### config.mk
export PLATFORM = ihp-sg13g2
export DESIGN_NAME = gf_square_iter
export DESIGN_NICKNAME = d
export VERILOG_FILES = /design/src/rtl/gf_square_iter.sv
export SDC_FILE = /design/constraint.sdc
export NUM_CORES = 1
export LEC_CHECK = 0
export BUFFER_PORTS_ARGS = -buffer_cell sg13g2_buf_2
export CAP_MARGIN = 30
export CORE_MARGIN = 20
export CORE_UTILIZATION = 55
export DETAILED_ROUTE_END_ITERATION = 12
export PLACE_DENSITY = 0.91
export SYNTH_ARGS = -nofsm -noshare
export SYNTH_HDL_FRONTEND = slang
export SYNTH_SLANG_ARGS = --single-unit
### constraint.sdc
create_clock -name clk -period 1.1 [get_ports clk]
set_input_delay 0.165 -clock clk [delete_from_list [all_inputs] [get_ports clk]]
set_output_delay 0.165 -clock clk [all_outputs]
set_load 0.005 [all_outputs]
### src/rtl/gf_square_iter.sv
// gf_square_iter -- sequential GF(2^m) repeated squarer.
//
// Computes result = A^(2^k) mod P(x), with one squaring and reduction per clock.
// It serves the ECC datapath (Itoh-Tsujii inversion chains, Frobenius maps).
//
// Ports:
//   clk        rising-edge clock
//   rst        synchronous, active-high reset
//   in_valid   a_in/k_in valid (sampled only in IDLE)
//   in_ready   unit can accept an operand (registered)
//   a_in       operand A, polynomial basis, must be < 2^m
//   k_in       number of squarings k
//   out_valid  result valid, held until out_ready (registered)
//   out_ready  consumer accepts result
//   result     A^(2^k) mod P (registered)
//   abort      present only when GF_SQ_ABORT_EN is defined; drops a RUN/DONE operation
//
// Build option: define GF_SQ_ABORT_EN to add the abort input.
module gf_square_iter #(
    parameter int                  NUM_BITS = 163,
    parameter logic [NUM_BITS-1:0] POLY     = NUM_BITS'(8'hC9),
    parameter int                  CNT_W    = 8
) (
    input  logic                clk,
    input  logic                rst,
    input  logic                in_valid,
    output logic                in_ready,
    input  logic [NUM_BITS-1:0] a_in,
    input  logic [CNT_W-1:0]    k_in,
    output logic                out_valid,
    input  logic                out_ready,
    output logic [NUM_BITS-1:0] result
`ifdef GF_SQ_ABORT_EN
    ,
    input  logic                abort
`endif
);

    typedef enum logic [1:0] {S_IDLE, S_RUN, S_DONE} state_t;

    localparam int              SW   = 2*NUM_BITS - 1;
    localparam logic [SW-1:0]   SPOLY = {{(NUM_BITS-1){1'b0}}, POLY};
    localparam logic [CNT_W-1:0] ONE  = CNT_W'(1);

    state_t              state_q;
    logic [NUM_BITS-1:0] acc_q;
    logic [CNT_W-1:0]    cnt_q;
    logic                in_ready_q;
    logic                out_valid_q;
    logic [NUM_BITS-1:0] sq_acc;

    // Square by bit interleaving, then fold the high half down from the top.
    // Folding bit j adds POLY at offset j-m, which only touches bits below j,
    // so a single downward pass reduces fully for any POLY.
    function automatic logic [NUM_BITS-1:0] sq_mod(input logic [NUM_BITS-1:0] a);
        logic [SW-1:0] s;
        s = '0;
        for (int i = 0; i < NUM_BITS; i++) s[2*i] = a[i];
        for (int j = SW-1; j >= NUM_BITS; j--) begin
            if (s[j]) begin
                s    = s ^ (SPOLY << (j - NUM_BITS));
                s[j] = 1'b0;
            end
        end
        return s[NUM_BITS-1:0];
    endfunction

    assign sq_acc = sq_mod(acc_q);

    always_ff @(posedge clk) begin
        if (rst) begin
            state_q     <= S_IDLE;
            acc_q       <= '0;
            cnt_q       <= '0;
            in_ready_q  <= 1'b1;
            out_valid_q <= 1'b0;
        end
`ifdef GF_SQ_ABORT_EN
        else if (abort && state_q != S_IDLE) begin
            state_q     <= S_IDLE;
            acc_q       <= '0;
            cnt_q       <= '0;
            in_ready_q  <= 1'b1;
            out_valid_q <= 1'b0;
        end
`endif
        else begin
            case (state_q)
                S_IDLE: begin
                    if (in_valid) begin
                        acc_q      <= a_in;
                        cnt_q      <= k_in;
                        in_ready_q <= 1'b0;
                        if (k_in != '0) begin
                            state_q <= S_RUN;
                        end else begin
                            state_q     <= S_DONE;
                            out_valid_q <= 1'b1;
                        end
                    end
                end
                S_RUN: begin
                    acc_q <= sq_acc;
                    cnt_q <= cnt_q - ONE;
                    if (cnt_q == ONE) begin
                        state_q     <= S_DONE;
                        out_valid_q <= 1'b1;
                    end
                end
                S_DONE: begin
                    // Handoff cycle; accepting again waits for the IDLE cycle.
                    if (out_ready) begin
                        state_q     <= S_IDLE;
                        out_valid_q <= 1'b0;
                        in_ready_q  <= 1'b1;
                    end
                end
                default: state_q <= S_IDLE;
            endcase
        end
    end

    assign in_ready  = in_ready_q;
    assign out_valid = out_valid_q;
    // acc is itself a register and equals the final value whenever DONE.
    assign result    = acc_q;

endmodule

# Yosys cells after proc, flatten, opt, wreduce, memory -nomap -nowiden
# Index checks and enable logic that the tools add are counted.
classes:
  n_bitwise: 162
  n_reduce_logical: 9
  n_eq_ne: 7
  add_sub_neg: 1
  muxes: 179
op_table:
  columns: ["operator", "count"]
  rows:
  - ["$not 4->4", 162]
  - ["$mux 163", 2]
  - ["$pmux 163 s2", 1]
  - ["$mux 169", 1]
  - ["$mux 168", 1]
  - ["$mux 167", 1]
  - ["$mux 166", 1]
  - ["$mux 165", 1]
  - ["$mux 164", 1]
  - ["$mux 162", 1]
  - ["$mux 161", 1]
  - ["$mux 160", 1]
  - ["$mux 159", 1]
  - ["$mux 158", 1]
  - ["$mux 157", 1]
  - ["$mux 156", 1]
  - ["$mux 155", 1]
  - ["$mux 154", 1]
  - ["$mux 153", 1]
  - ["$mux 152", 1]
  - ["$mux 151", 1]
  - ["$mux 150", 1]
  - ["$mux 149", 1]
  - ["$mux 148", 1]
  - ["158 further kinds", 172]
totals:
  wordCells: 363
  ff_bits: 175
  output_inout_bits: 165
  input_bits: 175

# Longest topological paths before layout
# Gate-level depths: netlist of the first run.
depth:
  depth_word: 325
  ltp_mapped: 8
  depth_no_buf: 4

# Worst setup path before layout of the first run
# OpenSTA, ideal clock, no wires.
synth_path:
  path_type: "register to register"
  startpoint: "register state_q[1]"
  endpoint: "register acc_q[136] (netlist: result[136])"
  period_less_slack_ps: 981
  path_buffers: 4
  arrival_time_ps: 850
  required_time_ps: 969
  stages_incl_launch_ff: 9
  setup_ps: 131
  setup_slack_ps: 119
  path_cell_list: "dfrbpq_1 -> buf_8 -> nor2b_2 -> buf_8 -> buf_16 -> buf_16 -> mux2_1 -> nor2_1 -> nor3_2"
synth_between:
  elab_chain_len: 3
  elab_cells_between_ends: 6
  classes_between: "2 x eq/ne; 1 x mux; 3 x reduce/logical"
synth_rtl:
  columns: ["item", "line_no", "source"]
  rows:
  - ["from (decl)", "45", "state_t state_q;"]
  - ["from (signal assigned)", "72", "state_q <= S_IDLE;"]
  - ["from (signal assigned)", "95", "state_q <= S_RUN;"]
  - ["from (signal assigned)", "97", "state_q <= S_DONE;"]
  - ["$eq 2x1->1 / $logic_not 2->1 (equally long branches)", "88", "case (state_q)"]
  - ["$reduce_bool 2->1 (no source line) / $ne 2x2->1 (equally long branches)", null, null]
  - ["$reduce_and 2->1 (no source line)", null, null]
  - ["to (signal assigned)", "91", "acc_q <= a_in;"]
  - ["to (signal assigned)", "103", "acc_q <= sq_acc;"]
  - ["to (decl)", "46", "logic [NUM_BITS-1:0] acc_q;"]
# Parallel ways exist; a longest one is shown, timed or not.
# A chain may end at the register's enable or synchronous reset.

# Worst setup path in the final report of the first run
layout_path:
  startpoint: "register cnt_q[2]"
  endpoint: "register out_valid_q (netlist: out_valid)"
layout_between:
  elab_chain_len: 3
layout_rtl:
  columns: ["item", "line_no", "source"]
  rows:
  - ["from (decl)", "47", "logic [CNT_W-1:0] cnt_q;"]
  - ["from (signal assigned)", "92", "cnt_q <= k_in;"]
  - ["from (signal assigned)", "104", "cnt_q <= cnt_q - ONE;"]
  - ["$eq 8x1->1", "105", "if (cnt_q == ONE) begin"]
  - ["$ne 2x2->1 (no source line)", null, null]
  - ["$reduce_and 5->1 (no source line)", null, null]
  - ["to (signal assigned)", "98", "out_valid_q <= 1'b1;"]
  - ["to (signal assigned)", "107", "out_valid_q <= 1'b1;"]
  - ["to (signal assigned)", "114", "out_valid_q <= 1'b0;"]
  - ["to (decl)", "49", "logic out_valid_q;"]
# Every way passes these cells.

==> metrics.csv, run 1 <==
stage,metric,value,unit
power,Power Density,766,nW/um^2
clocking,CTS root buffer,buf_8,
clocking,CTS Buffer Depth,3,
flow_run,max-cap violations,0,
power,total chip power,21700,uW
synthesis,#FFs+latches synth,175,
floorplanning,Starting Density,56.4,%
worst_setup_path,critical path required time,1.35,ns
timing,max-fanout violation count,1,
route,Initial DRT Pass Iterations,5,
floorplanning,Die W,241,um
synthesis,"Distinct cells, synth",33,
clocking,H-tree depth,5,
floorplanning,Ports,340,
global_route,grt ovf,0,
timing,final period utilization,99.4,%
timing,"Hold Violations, Final",0,
worst_setup_path,"Largest delay share family, worst path",simple AND/OR/NAND/NOR gates,
floorplanning,Core Region,39500,um^2
floorplanning,die extent in y,241,um
synthesis,leading area contributor after synthesis,dfrbpq_1,
power,Max VDD drop,9.01,mV
worst_setup_path,CP max FO,5,
power,LEAKAGE,0.935,uW
placement,GP Congestion,0.605,
worst_hold_path,HP Class,in -> reg,
worst_setup_path,WP buf/inv,0,
worst_setup_path,crit-path max cell delay,0.22,ns
worst_setup_path,Setup Crit Path Kind,reg -> reg,
timing,Period minus WS final,1.09,ns
power,Switch Pwr,5290,uW
timing,Worst Tran Pin Value,0.266,ns
global_route,initial antenna violation count,0,
route,DR vias,10900,
synthesis,sequential-to-total area share from yosys stat,38.5,%
power,sequential power share,48.4,%
synthesis,Yosys top cell area share,38.5,%
worst_setup_path,Critical Path Source Type,flop,
timing,Worst slew margin,89.4,%
placement,hpwl dp,49200,um
clocking,CTS tree,built,
placement,placed cell areas,26600,um^2
final_layout,most frequent cells in the layout,"buf_2 (377), nor2_1 (307), xnor2_1 (239)",
run_status,failing checks,fanout limit,
timing,Layout Skew,0.00565,ns
floorplanning,# rows,52,
placement,dpl cells,1827,
route,final wirelength,61000,um
global_route,vias in the first global route,11000,
synthesis,main area contributors after synthesis,"dfrbpq_1 (38%), xnor2_1 (16%), mux2_1 (13%)",
worst_setup_path,CP max-delay cell,dfrbpq_1,
final_layout,area grow syn2layout,26.9,%
final_layout,"commonest non-fill, non-tap cell in the layout",buf_2,
floorplanning,# Taps,0,
timing,Max Fclk,915,MHz
placement,PortBufs,339,
synthesis,Synth warnings,1,
power,sw frac,24.4,%
global_route,first-pass GRT wire length,87600,um
route,DR vias/cell,5.75,
global_route,largest net degree at the start of global routing,17,
timing,Setup TNS,0,ns
power,design internal power,16400,uW
worst_setup_path,critical path endpoint category,flop,
final_layout,nets,2054,
route,WL per Instance,32.2,um
timing,Final Max Slew Viols,0,
synthesis,Synth Cell Area,22300,um^2
global_route,Total GRT Usage,13.4,%
final_layout,number of antenna diodes,0,
final_layout,"Cell Count, Final, Fillers Out",1892,
final_layout,fin area,28300,um^2
worst_setup_path,critical path arrival,1.35,ns
route,initial DRC count,792,
worst_setup_path,CP cell instances,nor4_1 -> nand4_1 -> a22oi_1 -> a21o_1,
clocking,CTS Sinks,175,
power,Gate power share,21.4,%
route,Post-route DRC,0,
clocking,total CTS buffers,49,
run_status,outcome,finished with violations,
route,Routed Antenna Nets,0,
synthesis,synthesized area per cell,17.0,um^2
clocking,Clock transition at path regs,0.03,ns
floorplanning,die area,58200,um^2
clocking,clock latency on the worst-skew pair,0.37,ns
power,power share of the clock group,30.2,%
synthesis,Mapped Cells,1312,
timing,Final Setup Violations,0,
timing,hold_ws,0.0257,ns
final_layout,fraction of layout instances using a drive strength above 1,31.1,%
==> power groups by stage <==
| stage | clock network, uW | registers (uW) | logic (uW) |
|---|---|---|---|
| 2_1_floorplan | 0 | 9920 | 3440 |
| 4_1_cts | 6560 | 10500 | 4570 |
| 6_report | 6540 | 10500 | 4640 |
| 5_1_grt | 6840 | 10600 | 5020 |
| 3_5_place_dp | 0 | 10500 | 4500 |
| 3_3_place_gp | 0 | 10500 | 4350 |
==> worst reg2reg max path: cells and delay by family (launching register included) <==
family / cells / stage delay, ns
and+or+nand+nor: 2 / 0.40
AOI/OAI and AO/OA: 2 / 0.34
DFF: 1 / 0.22
==> cells in the mapped netlist <==
| cell | n |
|---|---|
| nand3b_1 | 2 |
| nor3_1 | 6 |
| nor3_2 | 77 |
| buf_8 | 18 |
| a21oi_1 | 90 |
| or4_1 | 1 |
| a22oi_1 | 11 |
| nor2_2 | 10 |
| nand3_1 | 1 |
| nand2_1 | 5 |
| nand4_1 | 1 |
| nor2_1 | 311 |
| dfrbpq_1 | 175 |
| xnor2_1 | 239 |
| buf_16 | 10 |
| buf_2 | 28 |
| inv_1 | 9 |
| o21ai_1 | 11 |
| or3_1 | 2 |
| or2_1 | 1 |
| xor2_1 | 4 |
| buf_4 | 12 |
| nor2b_1 | 5 |
| nor4_1 | 4 |
| nor4_2 | 2 |
| nand2b_1 | 5 |
| mux2_1 | 159 |
| a21oi_2 | 10 |
| a21o_1 | 3 |
| tiehi | 1 |
| and2_1 | 5 |
| nor2b_2 | 1 |
| buf_1 | 93 |
==> layout make-up <==
class / instances / area, um^2
clock buffer: 49 / 1500
clock inverter: 15 / 81.6
fill: 1703 / 11300
inverter: 9 / 50.8
multi-input combinational: 966 / 11700
sequential: 175 / 8580
tie: 175 / 1270
timing repair buffer: 503 / 5070
==> per-layer routing <==
layer | vias to the layer above | GRT usage [%] | routed length [um]
Metal1 | 5353 | - | -
Metal4 | 4 | 1.01 | 3570
Metal2 | 5106 | 33.6 | 30900
Metal3 | 412 | 20.7 | 26500
Metal5 | - | 0 | 37
==> per-stage QoR <==
step | utilization [%] | setup slack, ns
CTS | 71.3 | 0.0000773
floorplan | - | 0.119
detailed placement | 67.2 | -0.0962
finish | 71.5 | 0.00703
global placement | 67.2 | -0.00575
global route | 71.5 | -0.0860
==> sequential cells by signal, indices dropped and copies added, names as in the netlist <==
name       cells
out_valid      1
state_q        2
result       163
in_ready       1
cnt_q          8
==> cell families after synthesis <==
family                 Yosys count  synth area share, %
AND/OR/NAND/NOR                439                 18.1
XOR/XNOR                       243                 15.8
flip-flops                     175                 38.5
buffers and inverters          170                 9.11
multiplexers                   159                 12.9
AO/OA/AOI/OAI                  125                 5.47
other                            1               0.0326
==> worst paths after layout <==
check | startpoint | cells past startpoint | slack, ns | end
worst min register to register | in_ready | 2 | 0.35 | in_ready
worst min-delay path | a_in[160] | 3 | 0.03 | result[160]
worst max register to register | cnt_q[2] | 4 | 0.007 | out_valid
worst max-delay path | cnt_q[2] | 4 | 0.007 | out_valid
==> repair_timing <==
item / in CTS / in global routing
cloned: 0 / 0
hold buffers: 1 / 0
pin swaps: 0 / 3
gates resized for setup: 5 / 27
setup endpoints to repair: 9 / 109
setup buffers: 0 / 4
hold endpoints to repair: 1 / 0
No activity file was read; power rests on OpenSTA's default activity.
==> run 2: changes to the inputs <==
--- a/config.mk
+++ b/config.mk
@@ -5,12 +5,12 @@
 export SDC_FILE = /design/constraint.sdc
 export NUM_CORES = 1
 export LEC_CHECK = 0
-export BUFFER_PORTS_ARGS = -buffer_cell sg13g2_buf_2
 export CAP_MARGIN = 30
 export CORE_MARGIN = 20
 export CORE_UTILIZATION = 55
 export DETAILED_ROUTE_END_ITERATION = 12
-export PLACE_DENSITY = 0.91
+export DONT_BUFFER_PORTS = 1
+export PLACE_DENSITY = 0.81
 export SYNTH_ARGS = -nofsm -noshare
 export SYNTH_HDL_FRONTEND = slang
 export SYNTH_SLANG_ARGS = --single-unit
==> run 2 against run 1 <==
Effect of this change:
- the run ends with hold timing, fanout limit, setup timing unresolved
- total power fell by 0.74%
- via count down 7.8%
- clock power grew 1%
- design area is 3.7% lower
- largest cell class unchanged
==> metrics.csv, run 2 (same netlist as run 1, synthesis figures left out) <==
stage,metric,value,unit
run_status,outcome,finished with violations,
floorplanning,# Taps,0,
final_layout,filler cell count,1738,
worst_setup_path,critical path arrival,1.39,ns
global_route,initial antenna violation count,0,
final_layout,area grow syn2layout,22.2,%
timing,Worst slew margin,81.2,%
floorplanning,Core Region,39500,um^2
final_layout,number of flip-flops in the largest register,163,
global_route,largest net degree at the start of global routing,174,
timing,Worst Tran Pin Value,0.471,ns
placement,PortBufs,0,
worst_setup_path,Critical Path Source Type,flop,
floorplanning,die area,58200,um^2
global_route,GRT busiest layer,Metal2,
timing,final worst slack,-0.0297,ns
timing,hold_ws,-0.108,ns
placement,dpl cells,1470,
clocking,CTS tree,built,
final_layout,fraction of layout instances using a drive strength above 1,20.2,%
timing,"Hold Violations, Final",125,
worst_setup_path,Setup Crit Path Kind,reg -> reg,
power,Max VDD drop,13.7,mV
clocking,clock latency on the worst-skew pair,0.39,ns
power,sequential power share,49.0,%
power,Switch Pwr,5290,uW
global_route,first-pass GRT wire length,81000,um
timing,max-fanout violation count,3,
clocking,CTS Buffer Depth,3,
worst_setup_path,critical path endpoint category,flop,
power,power share of the clock group,30.8,%
power,sw frac,24.6,%
final_layout,"commonest non-fill, non-tap cell in the layout",nor2_1,
clocking,CTS Sinks,175,
clocking,total CTS buffers,49,
timing,Period minus WS final,1.13,ns
clocking,Clock transition at path regs,0.03,ns
global_route,Metal4 Use GR,0.810,%
floorplanning,Die W,241,um
floorplanning,# rows,52,
placement,GP Congestion,0.621,
final_layout,final core utilization,68.9,%
global_route,grt ovf,0,
power,Gate power share,20.2,%
final_layout,nets,1804,
global_route,Metal2 Usage GRT,30.5,%
power,LEAKAGE,0.999,uW
route,Post-route DRC,0,
power,Power Density,790,nW/um^2
floorplanning,Ports,340,
run_status,failing checks,"hold timing, fanout limit, setup timing",
clocking,CTS root buffer,buf_8,
worst_hold_path,HP Class,in -> reg,
floorplanning,Starting Density,56.4,%
worst_setup_path,critical path required time,1.36,ns
placement,hpwl dp,44900,um
global_route,vias in the first global route,9466,
timing,final period utilization,103,%
final_layout,number of antenna diodes,0,
timing,Layout Skew,0.0265,ns
route,DR vias,10000,
route,initial DRC count,821,
final_layout,most frequent cells in the layout,"nor2_1 (258), xnor2_1 (239), tiehi (175)",
clocking,H-tree depth,5,
power,design internal power,16200,uW
timing,Final Max Slew Viols,0,
global_route,GR Util Metal3,20.5,%
route,WL per Instance,37.4,um
route,final wirelength,61400,um
floorplanning,die extent in y,241,um
route,DR vias/cell,6.11,
global_route,Total GRT Usage,12.7,%
timing,Max Fclk,885,MHz
flow_run,max-cap violations,0,
worst_setup_path,CP max FO,8,
timing,Final Setup Violations,3,
final_layout,"Cell Count, Final, Fillers Out",1642,
route,Routed Antenna Nets,0,
route,Initial DRT Pass Iterations,5,
timing,unrepaired setup endpoints after global routing,yes,
run 2: cell types whose count changed in the layout (fill, tap and decap cells not counted), sizes merged:
cell and delta:
dlygate4sd3 +91, buf -341
run 2: final timing paths:
kind	cells after the start	slack, ns	from	end
worst max-delay path	6	-0.03	state_q[1]	result[10]
worst min-delay path	1	-0.11	rst	result[87]
worst max register to register	6	-0.03	state_q[1]	result[10]
worst min register to register	2	0.36	cnt_q[3]	cnt_q[3]
run 2: area by class of cell:
| cell class | instances | area (um^2) | share of cell area [%] |
|---|---|---|---|
| clock buffer | 49 | 1500 | 5.52 |
| clock inverter | 15 | 81.6 | 0.300 |
| inverter | 9 | 49.0 | 0.180 |
| timing repair buffer | 253 | 3690 | 13.6 |
| sequential | 175 | 8570 | 31.5 |
| tie | 175 | 1270 | 4.66 |
| multi-input combinational | 966 | 12100 | 44.3 |
run 2: metrics by stage:
| stage | area, um^2 | worst slack, ns | total power, uW | TNS, ns |
|---|---|---|---|---|
| floorplan | 23500 | 0.119 | 13400 | 0 |
| finish | 27200 | -0.0297 | 21500 | -0.0488 |
| detailed placement | 23200 | -0.0734 | 14300 | -0.237 |
| global route | 27200 | -0.0915 | 22300 | -4.15 |
| CTS | 25300 | -0.00192 | 21000 | -0.00192 |
| global placement | 23200 | -0.0279 | 14200 | -0.0279 |
run 2: timing repair:
action | 4_1_cts | 5_1_grt
endpoints found under the setup margin | 57 | 159
hold buffers | 31 | 63
gates cloned | 0 | 0
pin swaps | 1 | 35
gates resized for setup | 7 | 138
setup buffers | 0 | 15
endpoints found under the hold margin | 102 | 83
run 2: worst max-delay path: stages (launching register included):
cell and delay, ns:
dfrbpq_2 0.19, nor2b_2 0.11, buf_2 0.18, buf_1 0.16
mux2_1 0.20, o21ai_1 0.10, a21oi_1 0.06
run 2: metal layers:
| metal | vias up | share of wire [%] | routed length (um) |
|---|---|---|---|
| Metal2 | 4719 | 50 | 30700 |
| Metal4 | 14 | 5.7 | 3480 |
| Metal5 | - | 0.11 | 69 |
| Metal1 | 4862 | - | - |
| Metal3 | 437 | 44 | 27100 |
run 2: power groups by stage:
stage,registers [uW],clock network [uW],logic [uW]
2_1_floorplan,9920,0,3440
3_3_place_gp,10600,0,3570
3_5_place_dp,10600,0,3660
4_1_cts,10600,6640,3770
5_1_grt,10600,6960,4700
6_report,10600,6630,4340
==> run 3: changes to the inputs <==
--- a/config.mk
+++ b/config.mk
@@ -10,7 +10,8 @@
 export CORE_UTILIZATION = 55
 export DETAILED_ROUTE_END_ITERATION = 12
 export DONT_BUFFER_PORTS = 1
-export PLACE_DENSITY = 0.81
+export PLACE_DENSITY = 0.84
+export RECOVER_POWER = 25
 export SYNTH_ARGS = -nofsm -noshare
 export SYNTH_HDL_FRONTEND = slang
 export SYNTH_SLANG_ARGS = --single-unit
==> constraint.sdc (replaced) <==
create_clock -name clk -period 0.91 [get_ports clk]
set_input_delay 0.1365 -clock clk [delete_from_list [all_inputs] [get_ports clk]]
set_output_delay 0.1365 -clock clk [all_outputs]
set_load 0.005 [all_outputs]
==> run 3 against run 2 <==
Effect of this change:
- the flow still finishes with violations (hold timing, fanout limit, setup timing)
- hold slack lost 0.051 ns
- clock skew shrank 0.014 ns
- combinational power grew 61%
- critical path depth is 2 higher
- design area is 12% higher
- critical path type unchanged
- largest power group unchanged
- highest routed layer unchanged
==> metrics.csv, run 3 (same netlist as run 1, synthesis figures left out) <==
stage,metric,value,unit
route,DR vias/cell,6.40,
final_layout,area grow syn2layout,37.1,%
timing,Period minus WS final,1.14,ns
timing,Setup TNS,-26.10,ns
floorplanning,die extent in y,241,um
worst_setup_path,CP max-delay cell,dfrbpq_2,
route,Post-route DRC,0,
final_layout,nets,1951,
floorplanning,Ports,340,
clocking,total CTS buffers,49,
route,initial DRC count,1229,
timing,Worst slew margin,89.2,%
worst_setup_path,beginning of the critical path,state_q[1],
worst_hold_path,HP Class,in -> reg,
worst_setup_path,CP cell instances,buf_1 -> buf_2 -> nor2b_2 -> buf_8 -> buf_2 -> and2_1 -> or3_1 -> a21oi_2,
timing,hold_ws,-0.159,ns
timing,"Hold Violations, Final",172,
floorplanning,Core Region,39500,um^2
final_layout,"commonest non-fill, non-tap cell in the layout",xnor2_1,
floorplanning,Starting Density,56.4,%
global_route,grt ovf,0,
flow_run,max-cap violations,0,
global_route,Total GRT Usage,13.5,%
clocking,CTS Sinks,175,
clocking,clock latency on the worst-skew pair,0.38,ns
placement,GP Congestion,0.613,
worst_setup_path,critical path arrival,1.38,ns
timing,Final Setup Violations,174,
timing,final period utilization,125,%
timing,max-fanout violation count,1,
final_layout,fin area,30600,um^2
worst_setup_path,critical path endpoint category,flop,
timing,Final Max Slew Viols,0,
floorplanning,# Taps,0,
worst_setup_path,Worst Setup EP,result[157],
power,LEAKAGE,0.897,uW
final_layout,area taken by multi-input logic gates,12400,um^2
run_status,failing checks,"hold timing, fanout limit, setup timing",
clocking,CTS tree,built,
placement,pre-CTS setup slack,-0.259,ns
worst_setup_path,most frequent CP cell,buf_2,
global_route,vias in the first global route,10500,
power,Power Density,904,nW/um^2
worst_setup_path,Critical Path Source Type,flop,
route,DR vias,11500,
timing,Worst Tran Pin Value,0.271,ns
global_route,initial antenna violation count,0,
timing,Layout Skew,0.0128,ns
timing,final worst slack,-0.230,ns
route,Routed Antenna Nets,0,
route,WL per Instance,38.8,um
worst_setup_path,critical path required time,1.15,ns
final_layout,number of flip-flops in the largest register,163,
final_layout,most frequent cells in the layout,"xnor2_1 (239), nor2_1 (220), tiehi (175)",
global_route,first-pass GRT wire length,87200,um
final_layout,Storage cell area,8700,um^2
floorplanning,Die W,241,um
floorplanning,# rows,52,
route,final wirelength,69300,um
worst_setup_path,crit-path max cell delay,0.20,ns
final_layout,fraction of layout instances using a drive strength above 1,32.1,%
placement,PortBufs,0,
timing,Max Fclk,877,MHz
placement,hpwl dp,46600,um
worst_setup_path,CP max FO,6,
worst_setup_path,Critical R2R Launch,state_q[1],
placement,placed cell areas,24500,um^2
worst_setup_path,R2R cell count,8,
final_layout,number of antenna diodes,0,
clocking,Clock transition at path regs,0.03,ns
clocking,H-tree depth,5,
global_route,largest net degree at the start of global routing,174,
final_layout,filler cell count,1402,
worst_setup_path,RR Endpoint,result[157],
timing,unrepaired setup endpoints after global routing,yes,
worst_setup_path,R2R Setup Slk,-0.23,ns
clocking,CTS Buffer Depth,3,
clocking,CTS root buffer,buf_8,
worst_setup_path,Setup Crit Path Kind,reg -> reg,
power,total chip power,27600,uW
run_status,outcome,finished with violations,
power,Max VDD drop,32.5,mV
floorplanning,die area,58200,um^2
route,Initial DRT Pass Iterations,5,
-- run 3: where the power goes --
group / internal (uW) / switching (uW) / total [uW]
clock network: 5270 / 2770 / 8050
logic: 3690 / 3280 / 6970
registers: 11700 / 952 / 12600
total: 20600 / 7010 / 27600
-- run 3: worst min path at each step --
stage | startpoint | endpoint | slack (ns) | cells after the start
6_report | rst | result[4] | -0.16 | 1
5_1_grt | rst | result[153] | -0.11 | 1
4_1_cts | rst | cnt_q[6] | -0.12 | 1
3_5_place_dp | rst | result[4] | 0.28 | 1
3_3_place_gp | rst | result[155] | 0.28 | 1
2_1_floorplan | out_ready | state_q[1] | 0.27 | 2
-- run 3: stage by stage --
stage,utilization [%],hold slack (ns),instances
2_1_floorplan,-,0.266,1486
3_3_place_gp,62.0,0.279,1560
3_5_place_dp,62.0,0.279,1560
4_1_cts,70.6,-0.118,1662
5_1_grt,77.3,-0.110,1789
6_report,77.3,-0.159,1789
-- run 3: critical path, delay by kind of cell (launching register included) --
kind / cells / cell delay (ns)
AO/OA/AOI/OAI: 1 / 0.10
buffers and inverters: 4 / 0.35
AND/OR/NAND/NOR: 3 / 0.35
flip-flops: 1 / 0.20
-- run 3: layer usage --
layer	vias up	global-route usage [%]	wire length (um)
Metal5	-	0	178
Metal2	5525	33.3	34700
Metal1	5143	-	-
Metal3	769	20.8	28100
Metal4	20	1.26	6370
-- run 3: final cells by class --
class	instances	area share [%]
multi-input cells	966	40.6
inverters	9	0.160
repair buffers	400	21.4
clock buffers	49	4.92
tie cells	175	4.16
clock inverters	15	0.267
flip-flops and latches	175	28.5
-- run 3: what timing repair did --
item,4_1_cts,5_1_grt
pin swaps,59,28
hold buffers,18,90
gates resized for setup,220,128
hold endpoints to repair,174,152
setup buffers,22,40
setup endpoints to repair,236,226
